File: config.mk
export PLATFORM = ihp-sg13g2
export DESIGN_NAME = cpu_exec_ctrl
export DESIGN_NICKNAME = d
export VERILOG_FILES = /design/src/rtl/cpu_exec_ctrl.sv
export SDC_FILE = /design/constraint.sdc
export NUM_CORES = 1
export LEC_CHECK = 0
export ABC_AREA = 1
export BUFFER_PORTS_ARGS = -buffer_cell sg13g2_buf_1
export CAP_MARGIN = 40
export CORE_MARGIN = 25
export CORE_UTILIZATION = 40
export DETAILED_ROUTE_END_ITERATION = 8
export GPL_ROUTABILITY_DRIVEN = 0
export PLACE_DENSITY = 0.57
export SLEW_MARGIN = 20
export SYNTH_ARGS = -nofsm -noshare
export SYNTH_HDL_FRONTEND = slang
export SYNTH_SLANG_ARGS = --single-unit
export TNS_END_PERCENT = 20
File: constraint.sdc
create_clock -name clk -period 1.6 [get_ports clk]
set_input_delay 0.48 -clock clk [delete_from_list [all_inputs] [get_ports clk]]
set_output_delay 0.48 -clock clk [all_outputs]
set_load 0.03 [all_outputs]
File: src/rtl/cpu_exec_ctrl.sv
// cpu_exec_ctrl: debounced run/step buttons and CPU halt request turned into a CPU clock enable and sequenced CPU reset.
// Define CYCLE_CNT_EN to add the saturating cycle_cnt output counting issued cpu_ce pulses.
module cpu_exec_ctrl #(
   parameter int DIV_RATIO = 12000000,
   parameter int DB_CYCLES = 240000,
   parameter int RST_HOLD  = 4,
   parameter int CNT_W     = 32
) (
   input  logic             clk,
   input  logic             rst_n,
   input  logic             btn_run_n,
   input  logic             btn_step_n,
   input  logic             halt_req,
   output logic             cpu_ce,
   output logic             cpu_rst_n,
   output logic [1:0]       state
`ifdef CYCLE_CNT_EN
   ,
   output logic [CNT_W-1:0] cycle_cnt
`endif
);

   localparam int DIV_W = $clog2(DIV_RATIO);
   localparam int DB_W  = $clog2(DB_CYCLES);
   localparam logic [DIV_W-1:0] DIV_LAST = DIV_W'(DIV_RATIO - 1);
   localparam logic [DB_W-1:0]  DB_LAST  = DB_W'(DB_CYCLES - 1);
   localparam logic [3:0]       RST_LAST = 4'(RST_HOLD - 1);

   typedef enum logic [1:0] {
      ST_RESET = 2'b00,
      ST_HALT  = 2'b01,
      ST_RUN   = 2'b10,
      ST_STEP  = 2'b11
   } state_t;

   logic [1:0]           raw;
   logic [1:0]           sync_a;
   logic [1:0]           sync_b;
   logic [1:0]           level;
   logic [1:0]           press;
   logic [1:0][DB_W-1:0] db_cnt;
   logic                 run_p;
   logic                 step_p;

   state_t               cur_state;
   state_t               next_state;
   logic [DIV_W-1:0]     div;
   logic [DIV_W-1:0]     div_next;
   logic [3:0]           hold;
   logic [3:0]           hold_next;
   logic                 ce_next;

   // Bit 0 carries the run button, bit 1 the step button.
   assign raw    = {btn_step_n, btn_run_n};
   assign run_p  = press[0];
   assign step_p = press[1];
   assign state  = cur_state;

   always_ff @(posedge clk or negedge rst_n) begin
      if (!rst_n) begin
         sync_a <= 2'b11;
         sync_b <= 2'b11;
         level  <= 2'b11;
         press  <= 2'b00;
         db_cnt <= '0;
      end else begin
         sync_a <= raw;
         sync_b <= sync_a;
         press  <= 2'b00;
         for (int i = 0; i < 2; i++) begin
            if (sync_b[i] == level[i]) begin
               db_cnt[i] <= '0;
            end else if (db_cnt[i] == DB_LAST) begin
               db_cnt[i] <= '0;
               level[i]  <= sync_b[i];
               press[i]  <= ~sync_b[i];
            end else begin
               db_cnt[i] <= db_cnt[i] + 1'b1;
            end
         end
      end
   end

   always_ff @(posedge clk or negedge rst_n) begin
      if (!rst_n) begin
         cur_state <= ST_RESET;
         div       <= '0;
         hold      <= '0;
         cpu_ce    <= 1'b0;
         cpu_rst_n <= 1'b0;
      end else begin
         cur_state <= next_state;
         div       <= div_next;
         hold      <= hold_next;
         cpu_ce    <= ce_next;
         cpu_rst_n <= (next_state != ST_RESET);
      end
   end

   // Divider sits at zero outside RUN, so entering RUN always starts a full period.
   always_comb begin
      next_state = cur_state;
      div_next   = '0;
      hold_next  = '0;
      ce_next    = 1'b0;
      case (cur_state)
         ST_RESET: begin
            if (hold == RST_LAST) begin
               next_state = ST_HALT;
            end else begin
               hold_next = hold + 1'b1;
            end
         end
         ST_HALT: begin
            if (run_p) begin
               next_state = ST_RUN;
            end else if (step_p) begin
               next_state = ST_STEP;
               ce_next    = 1'b1;
            end
         end
         ST_RUN: begin
            if (halt_req || run_p) begin
               next_state = ST_HALT;
            end else if (div == DIV_LAST) begin
               ce_next = 1'b1;
            end else begin
               div_next = div + 1'b1;
            end
         end
         default: begin
            next_state = ST_HALT;
         end
      endcase
   end

`ifdef CYCLE_CNT_EN
   always_ff @(posedge clk or negedge rst_n) begin
      if (!rst_n) begin
         cycle_cnt <= '0;
      end else if (cpu_ce && (cycle_cnt != '1)) begin
         cycle_cnt <= cycle_cnt + 1'b1;
      end
   end
`endif

endmodule
==> summary.txt, run 1 <==
Logic synthesis
  • Area share of the largest cell type after synthesis: between 60% and 70%
  • Mapped Area: 0.006124 mm²
  • Synth top cells by count: dfrbpq_1, nor2_1, inv_1
  • Register area share after synthesis: between 60% and 70%
  • Cell type with the largest total area after synthesis: dfrbpq_1
  • Ys flop type: dfrbpq_1
  • Warning count from the yosys run: 1
  • Top-count cell post-synth: dfrbpq_1
  • Synth top area cells: dfrbpq_1, nor2_1, nor3_1, inv_1, nand2_1
  • Mapped Cells: 370
  • Yosys cell types: 25
  • Syn Nets: roughly 380
  • Flops & latches, synth: 76
  • Synthesized area per cell: between 15 and 20 µm²

Global route
  • Initial antenna violation count: 0
  • Gr ovfl total: 0
  • Vias in the first global route: between 2000 and 3000
  • First-pass GRT wire length: between 10000 and 15000 µm
  • Gr usage total: between 3 and 4%
  • Pin count of the biggest net entering global routing: 17

Setup path
  • Worst path max stage delay: ~200 ps
  • Critical Path End Type: flip-flop
  • Slowest cell on crit path: dfrbpq_2
  • CP Data Arrival Time: 1770 ps
  • Worst path required time: approximately 1800 ps
  • Crit path max-delay family: simple AND/OR/NAND/NOR gates
  • Crit path max fanout: 4
  • Worst-path cell chain: nand2_2, nor2b_2, nand2_2, nor2b_2, nand3_1, nor2_2, nand2_2, nor2b_2, nand3_1, nor3_2, buf_1, nand3_1, xnor2_1, nor2_1
  • Critical path buffer and inverter count: 1
  • Type of origin of the critical path: flip-flop
  • Crit path kind: flip-flop to flip-flop

Clock network
  • CTS tree: done
  • Longest Clk Path Bufs: 2
  • Reg clk slew, reported paths: 30 ps
  • Clock latency on the worst-skew pair: 330 ps
  • Root buffer cell: buf_4
  • Num Clock Sinks: 76
  • H-tree Lvls: 4
  • CTS Buf Count: 17

STA
  • Hold_ws: between 150 and 200 ps
  • Final Hold Fails: 0
  • RSZ-0062 raised after global routing: true
  • Fin crit share: ~97%
  • Fin worst setup slack: roughly 46 ps
  • Final clock skew: about 2.7 ps
  • # setup viols final: 0
  • Final min period: 1554 ps
  • Max-slew violations: 0
  • Max-fanout violation count: 1
  • Fmax: between 600 and 700 MHz
  • Max-slew headroom at the worst pin: between 90% and 100%
  • Least-Margin Pin Slew: 243.0 ps

Floorplanning
  • Die height: between 150 and 200 µm
  • Initial Util: 41.20%
  • Die W: 173.7 µm
  • Die area: 0.03018 mm²
  • Tapcell count: 0
  • Core area: ~0.015 mm²
  • # IOs: 9
  • Rows: 32

Pwr
  • Design Power: roughly 4 mW
  • PwrDens: approximately 560 mW/mm²
  • Max VDD drop: about 5.2 mV
  • P_leak: 516.9 nW

Final layout
  • N_diodes: 0
  • Fillers: approximately 900
  • Nets: between 400 and 500
  • Area Overhead vs Synth: 13.96%
  • Share of layout cells above drive strength 1: ~12%

Route
  • Total Wirelength: 8228 µm
  • DRC viols: 0
  • Drt wl/cell: around 19 µm
  • Drt first pass iters: 4
  • Antenna Violating Nets Remaining: 0
  • DR vias: approximately 2500
  • DRT iter0 DRCs: around 130
  • Via density: 5.664

Placement
  • Port bufs: 8
  • Post-DP HPWL: 6026 µm
  • Place WS: about 11 ps

Hold path
  • Tightest Hold Check Type: flip-flop to flip-flop

Run status
  • Violated checks: max-fanout violations
  • Status: finished with violations

Flow run
  • Max cap viols: 0
-- registers in the layout, indices dropped and copies added (netlist names) --
register   count
level          2
cpu_rst_n      1
sync_b         2
state          2
hold           4
press          2
cpu_ce         1
div           24
sync_a         2
db_cnt        36
-- path summary, 6_finish.rpt --
check                           slack (ps)    endpoint      start  depth (start not counted)
worst min-delay path                   190   sync_b[1]  sync_a[1]                          0
worst min register to register         190   sync_b[1]  sync_a[1]                          0
worst max-delay path                    50  db_cnt[17]  db_cnt[0]                         14
min in group asynchronous              520  db_cnt[15]      rst_n                          1
worst max register to register          50  db_cnt[17]  db_cnt[0]                         14
max in group asynchronous              800   db_cnt[4]      rst_n                          2
-- stage by stage --
stage	cell area [µm²]	util, %	setup TNS (ps)	instances
after CTS	6858	46.14	0	427
after global placement	6437	43.31	0	405
after detailed placement	6437	43.31	0	405
final	6978	46.95	0	440
after global routing	6978	46.95	-616.4	440
after floorplan	6124	-	0	370
-- cells in the final DEF, fill, tap and decap left out --
cell type / n
xnor2_1: 1
nor4_1: 3
nand2_2: 7
nor3_2: 6
buf_8: 18
a21o_1: 1
xor2_1: 2
o21ai_1: 6
dfrbpq_2: 4
dfrbpq_1: 72
nor2_2: 3
nand2b_2: 1
nor2_1: 69
nor2b_1: 3
and2_1: 3
inv_1: 61
nand2_1: 34
buf_1: 43
nand4_1: 8
and3_1: 2
a21oi_1: 8
a22oi_1: 1
nand3b_1: 2
nor2b_2: 7
buf_4: 4
nand2b_1: 2
nor3_1: 51
buf_2: 3
nand3_1: 15
-- power breakdown --
part           switching, mW  total, mW  internal (mW)
combinational         0.0405     0.0633         0.0228
sequential           0.00540       2.58           2.58
clock                  0.479       1.24          0.760
-- logic make-up after synthesis --
group | synth area share, %
and+or+nand+nor | 30.73
DFF | 60.80
buffers and inverters | 5.304
AOI/OAI and AO/OA | 2.459
xor gates and xnor gates | 0.7111
-- per-layer routing --
layer,vias up,GRT usage [%],wire (µm)
Metal1,1395,-,-
Metal2,1066,9.645,4433
Metal3,31,6.421,3686
Metal4,0,0,108
Metal5,-,0,0
-- cell type report --
| cell class | count | area (µm²) | share of cell area (%) |
|---|---|---|---|
| Sequential cell | 76 | 3730 | 53.46 |
| Multi-Input combinational cell | 235 | 2094 | 30.01 |
| Timing Repair Buffer | 51 | 430.0 | 6.162 |
| Clock buffer | 17 | 391.9 | 5.616 |
| Inverter | 57 | 310.3 | 4.446 |
| Clock inverter | 4 | 21.77 | 0.3120 |
-- what timing repair did --
item                                    CTS  global route
endpoints found under the setup margin    1            12
hold buffers                              0             0
setup buffers                             1            13
gates resized for setup                   0             8
pin swaps                                 0            12
Note: power is estimated with default switching activity, not from simulation.
==> run 2: changes to the inputs <==
==> constraint.sdc (replaced) <==
create_clock -name clk -period 1.87 [get_ports clk]
set_input_delay 0.561 -clock clk [delete_from_list [all_inputs] [get_ports clk]]
set_output_delay 0.561 -clock clk [all_outputs]
set_load 0.03 [all_outputs]
==> run 2 against run 1 <==
Highest routed layer unchanged. Core utilization is 1.5 points lower. Power is 14% lower. The run still ends with max-fanout violations unresolved. Routed wire length is 2.7% lower. Setup slack better by 130 ps. Combinational power is 23% lower. Via count is 2.1% lower. First-iteration DRC count is 5.6% lower. Sequential cell count stayed put. Maximum frequency is 8.1% lower. Hold slack worse by 0.93 ps. Sequential share of layout area is 1.6 points higher. Non-clock buffer count is 21 lower.
==> summary.txt, run 2 (synthesized netlist as in run 1, its figures left out) <==
STA
  • Final Hold Fails: 0
  • Fmax: about 600 MHz
  • Final min period: between 1500 and 2000 ps
  • Fin crit share: 90.39%
  • Hold_ws: 191.9 ps
  • Least-Margin Pin Slew: about 220 ps
  • Max-fanout violation count: 1
  • Fin worst setup slack: 179.7 ps
  • Final clock skew: between 3 and 4 ps
  • Max-slew violations: 0
  • Max-slew headroom at the worst pin: about nine tenths
  • Setup TNS: 0 ps
  • # setup viols final: 0

Clock network
  • H-tree Lvls: 4
  • Root buffer cell: buf_4
  • Num Clock Sinks: 76
  • Reg clk slew, reported paths: 30 ps
  • CTS Buf Count: 17
  • Clock latency on the worst-skew pair: roughly 340 ps
  • Hold Buf Count CTS: 0
  • CTS tree: done
  • Longest Clk Path Bufs: 2

Route
  • Drt first pass iters: 4
  • DRC viols: 0
  • Total Wirelength: ~8000 µm
  • Metal3 wire len: between 3000 and 4000 µm
  • Antenna Violating Nets Remaining: 0
  • Metal4 Wirelength: 43 µm
  • Top Metal Used: Metal4
  • WL Metal2: 4203 µm
  • DR vias: between 2000 and 2500
  • Drt wl/cell: approximately 19 µm
  • DRT iter0 DRCs: approximately 120
  • Via density: between 5 and 6

Global route
  • First-pass GRT wire length: 13970 µm
  • Gr ovfl total: 0
  • Vias in the first global route: ~2500
  • Pin count of the biggest net entering global routing: 17
  • Gr usage total: approximately 4%
  • Initial antenna violation count: 0

Run status
  • Violated checks: max-fanout violations
  • Status: finished with violations

Setup path
  • Worst path max stage delay: 200 ps
  • Crit path from: div[0]
  • Most frequent CP cell: nor3_2
  • Worst-path cell chain: nand3_1, nor3_2, nand4_1, buf_2, nor3_2, nand4_1, nor3_2, nand3_1, nand2b_2, nor2b_2
  • Worst path required time: approximately 2100 ps
  • Reg2reg path depth: 10
  • Type of origin of the critical path: flip-flop
  • Critical Path End Type: flip-flop
  • Crit path kind: flip-flop to flip-flop
  • RR Endpoint: div[23]
  • CP Data Arrival Time: 1910 ps
  • Crit path max fanout: 6
  • Slowest cell on crit path: dfrbpq_1
  • Worst reg-to-reg setup slack: roughly 180 ps
  • RR Startpoint: div[0]

Hold path
  • Min-Delay Path Depth: 0
  • Worst hold endpoint: sync_b[1]
  • Tightest Hold Check Type: flip-flop to flip-flop
  • Hold_sp: sync_a[1]

Final layout
  • Commonest non-fill, non-tap cell in the layout: dfrbpq_1
  • Nets: around 420
  • Largest regs: db_cnt (36), div (24), hold (4)
  • Most frequent cells in the layout: dfrbpq_1, nor2_1, inv_1, nor3_1, nand2_1
  • Share of layout cells above drive strength 1: under 10%
  • N_diodes: 0
  • Max reg flops: 36
  • Biggest register: db_cnt
  • Area Overhead vs Synth: 10.43%
  • Final instance area: just under 0.007 mm²
  • Finished Layout Cells: between 400 and 500
  • Core Util, Final: ~45%

Floorplanning
  • Die area: between 0.03 and 0.04 mm²
  • Die W: 173.7 µm
  • Tapcell count: 0
  • Initial Util: roughly two fifths
  • Die height: about 170 µm
  • Core area: 0.01486 mm²
  • Rows: 32
  • # IOs: 9

Placement
  • Place WS: 135.2 ps
  • Placed cells: 396
  • Post-DP HPWL: roughly 6000 µm
  • Placed cell areas: about 0.0063 mm²
  • Port bufs: 8

Pwr
  • Clock power frac: roughly a third
  • Sw Share: between 10 and 15%
  • PwrDens: 491.4 mW/mm²
  • P_leak: 529.8 nW
  • Design Power: 3.323 mW
  • Max VDD drop: between 10 and 15 mV
  • Combinational share of power: around 1.5%
  • Int Power: ~2.9 mW
  • NetSw: between 0.4 and 0.5 mW
  • Reg power frac: 66.4%

Flow run
  • Max cap viols: 0
-- run 2: timing repair --
action,CTS,global route
setup buffers,0,2
setup endpoints to repair,0,3
resized for setup,0,0
-- run 2: worst max-delay path: cells and delay by family, from the launching register on --
family                 cells  cell delay (ps)
buffers and inverters      1              110
AND/OR/NAND/NOR            9             1260
flip-flops                 1              200
-- run 2: layout make-up --
cell class	count	area (µm²)
multi-input cells	235	2076
repair buffers	30	239.5
inverters	57	310.3
fillers	910	8101
flip-flops and latches	76	3723
clock buffers	17	391.9
clock inverters	4	21.77
-- run 2: routing by layer --
layer   vias to the layer above  track usage (%)
Metal3                       12            6.556
Metal5                        -                0
Metal1                     1357                -
Metal4                        0                0
Metal2                     1071            9.543
-- run 2: how the worst max path moves through the flow --
stage	cells after the start	slack, ps	to
after floorplan	9	400	div[23]
after global placement	9	140	div[23]
after detailed placement	9	140	div[23]
after CTS	9	130	div[23]
after global routing	10	-6	div[23]
final	10	180	div[23]
-- run 2: power groups by stage --
stage               registers [mW]  logic [mW]  clock network, mW
global placement              2.23      0.0496                  0
floorplan                     2.23      0.0141                  0
finish                        2.21      0.0486               1.07
CTS                           2.21      0.0504               1.10
detailed placement            2.23      0.0501                  0
global route                  2.20      0.0552               1.17
==> run 3: changes to the inputs <==
--- a/config.mk
+++ b/config.mk
@@ -10,6 +10,7 @@
 export CAP_MARGIN = 40
 export CORE_MARGIN = 25
 export CORE_UTILIZATION = 40
+export CTS_BUF_LIST = sg13g2_buf_4
 export DETAILED_ROUTE_END_ITERATION = 8
 export GPL_ROUTABILITY_DRIVEN = 0
 export PLACE_DENSITY = 0.57
==> run 3 against run 2 <==
Sequential share of layout area grew 1.2 points. Register-to-register slack is essentially flat. The flow still finishes with violations (max-fanout violations). Die area did not move. Cell count unchanged. Non-clock buffer count stayed put. Critical endpoint unchanged. Combinational power barely moved. Highest routed layer unchanged.
==> summary.txt, run 3 (synthesized netlist as in run 1, its figures left out) <==
Run status
  • Status: finished with violations
  • Violated checks: max-fanout violations

Setup path
  • Crit path kind: flip-flop to flip-flop
  • Worst path max stage delay: 210 ps
  • Critical path buffer and inverter count: 1
  • Most frequent CP cell: nor3_2
  • RR Startpoint: div[0]
  • Worst path required time: around 2000 ps
  • Type of origin of the critical path: flip-flop
  • Critical Path End Type: flip-flop
  • Crit path max fanout: 6
  • Worst-path cell chain: nand3_1, nor3_2, nand4_1, buf_2, nor3_2, nand4_1, nor3_2, nand3_1, nand2b_2, nor2b_2
  • Slowest cell on crit path: dfrbpq_1
  • Reg2reg path depth: 10
  • RR Endpoint: div[23]
  • Worst reg-to-reg setup slack: between 150 and 200 ps
  • CP Data Arrival Time: about 1900 ps
  • Crit path max-delay family: simple AND/OR/NAND/NOR gates

Clock network
  • Post-CTS sizing: 0
  • Reg clk slew, reported paths: around 40 ps
  • H-tree Lvls: 4
  • Num Clock Sinks: 76
  • Longest Clk Path Bufs: 2
  • Root buffer cell: buf_4
  • CTS Buf Count: 17
  • Post-CTS setup buffers: 0
  • CTS tree: done
  • Clock latency on the worst-skew pair: 280 ps
  • Hold Buf Count CTS: 0

Route
  • DRC viols: 0
  • Antenna Violating Nets Remaining: 0
  • Drt wl/cell: around 19 µm
  • Metal4 Wirelength: ~34 µm
  • Metal3 wire len: between 3000 and 4000 µm
  • WL Metal2: around 4200 µm
  • DRT iter0 DRCs: 97
  • Drt first pass iters: 4
  • DR vias: 2434
  • Via density: just under 6
  • Total Wirelength: between 8000 and 9000 µm

Floorplanning
  • Die W: roughly 170 µm
  • Die height: approximately 170 µm
  • # IOs: 9
  • Initial Util: 41.20%
  • Core area: ~0.015 mm²
  • Tapcell count: 0
  • Die area: ~0.03 mm²
  • Rows: 32

Pwr
  • Max VDD drop: around 3.6 mV
  • P_leak: ~530 nW
  • PwrDens: around 440 mW/mm²

Final layout
  • Commonest non-fill, non-tap cell in the layout: dfrbpq_1
  • Finished Layout Cells: about 420
  • Biggest register: db_cnt
  • Max reg flops: 36
  • Nets: around 420
  • Area Overhead vs Synth: 8.059%
  • Largest regs: db_cnt (36), div (24), hold (4)
  • N_diodes: 0
  • Share of layout cells above drive strength 1: under 10%
  • Most frequent cells in the layout: dfrbpq_1, nor2_1, inv_1, nor3_1, nand2_1

STA
  • Max-slew violations: 0
  • # setup viols final: 0
  • Final Hold Fails: 0
  • Fin crit share: between 90% and 100%
  • Max-fanout violation count: 1
  • Least-Margin Pin Slew: roughly 230 ps
  • RSZ-0062 raised after global routing: true
  • Max-slew headroom at the worst pin: between 90% and 100%
  • Final min period: approximately 1700 ps
  • Final clock skew: between 7 and 8 ps
  • Setup TNS: 0 ps
  • Fmax: about 590 MHz

Global route
  • Gr ovfl total: 0
  • First-pass GRT wire length: around 14000 µm
  • Initial antenna violation count: 0
  • Gr usage total: roughly 3.9%
  • Vias in the first global route: between 2000 and 3000
  • Pin count of the biggest net entering global routing: 17

Hold path
  • Worst hold endpoint: sync_b[1]
  • Hold_sp: sync_a[1]
  • Tightest Hold Check Type: flip-flop to flip-flop
  • Min-Delay Path Depth: 0

Placement
  • Post-DP HPWL: between 5000 and 6000 µm
  • Placed cells: about 400
  • Port bufs: 8

Flow run
  • Max cap viols: 0
-- run 3: final cells by class --
class	instances	area (µm²)
fillers	920	8246
flip-flops and latches	76	3723
multi-input cells	235	2076
inverters	57	310.3
clock buffers	17	246.8
repair buffers	30	239.5
clock inverters	4	21.77
-- run 3: worst max-delay path by stage --
stage | cells after the start | slack [ps] | endpoint | start
2_1_floorplan | 9 | 400 | div[23] | div[0]
3_3_place_gp | 9 | 140 | div[23] | div[0]
3_5_place_dp | 9 | 140 | div[23] | div[0]
4_1_cts | 9 | 120 | div[23] | div[0]
5_1_grt | 10 | -7 | div[23] | div[0]
6_report | 10 | 180 | div[23] | div[0]
-- run 3: metrics by stage --
step           hold WS, ps  utilization [%]  cell area [µm²]  worst slack [ps]  power [mW]
2_1_floorplan        183.6                -             6124             395.8       2.243
3_3_place_gp         185.2            42.60             6332             142.6       2.277
3_5_place_dp         185.0            42.60             6332             135.2       2.278
4_1_cts              193.5            44.41             6601             120.8       2.965
5_1_grt              197.1            44.52             6617            -6.510       3.031
6_report             192.8            44.52             6617             179.3       2.937
-- run 3: metal layers --
metal,part of all wire (%),GRT usage [%]
Metal2,52,8.918
Metal4,0.42,0
Metal5,0,0
Metal3,47,6.738
-- run 3: power breakdown --
part | switching (mW) | total, mW | internal (mW)
logic | 0.0340 | 0.0484 | 0.0144
registers | 0.00468 | 2.20 | 2.20
clock network | 0.351 | 0.688 | 0.337
total | 0.389 | 2.94 | 2.55
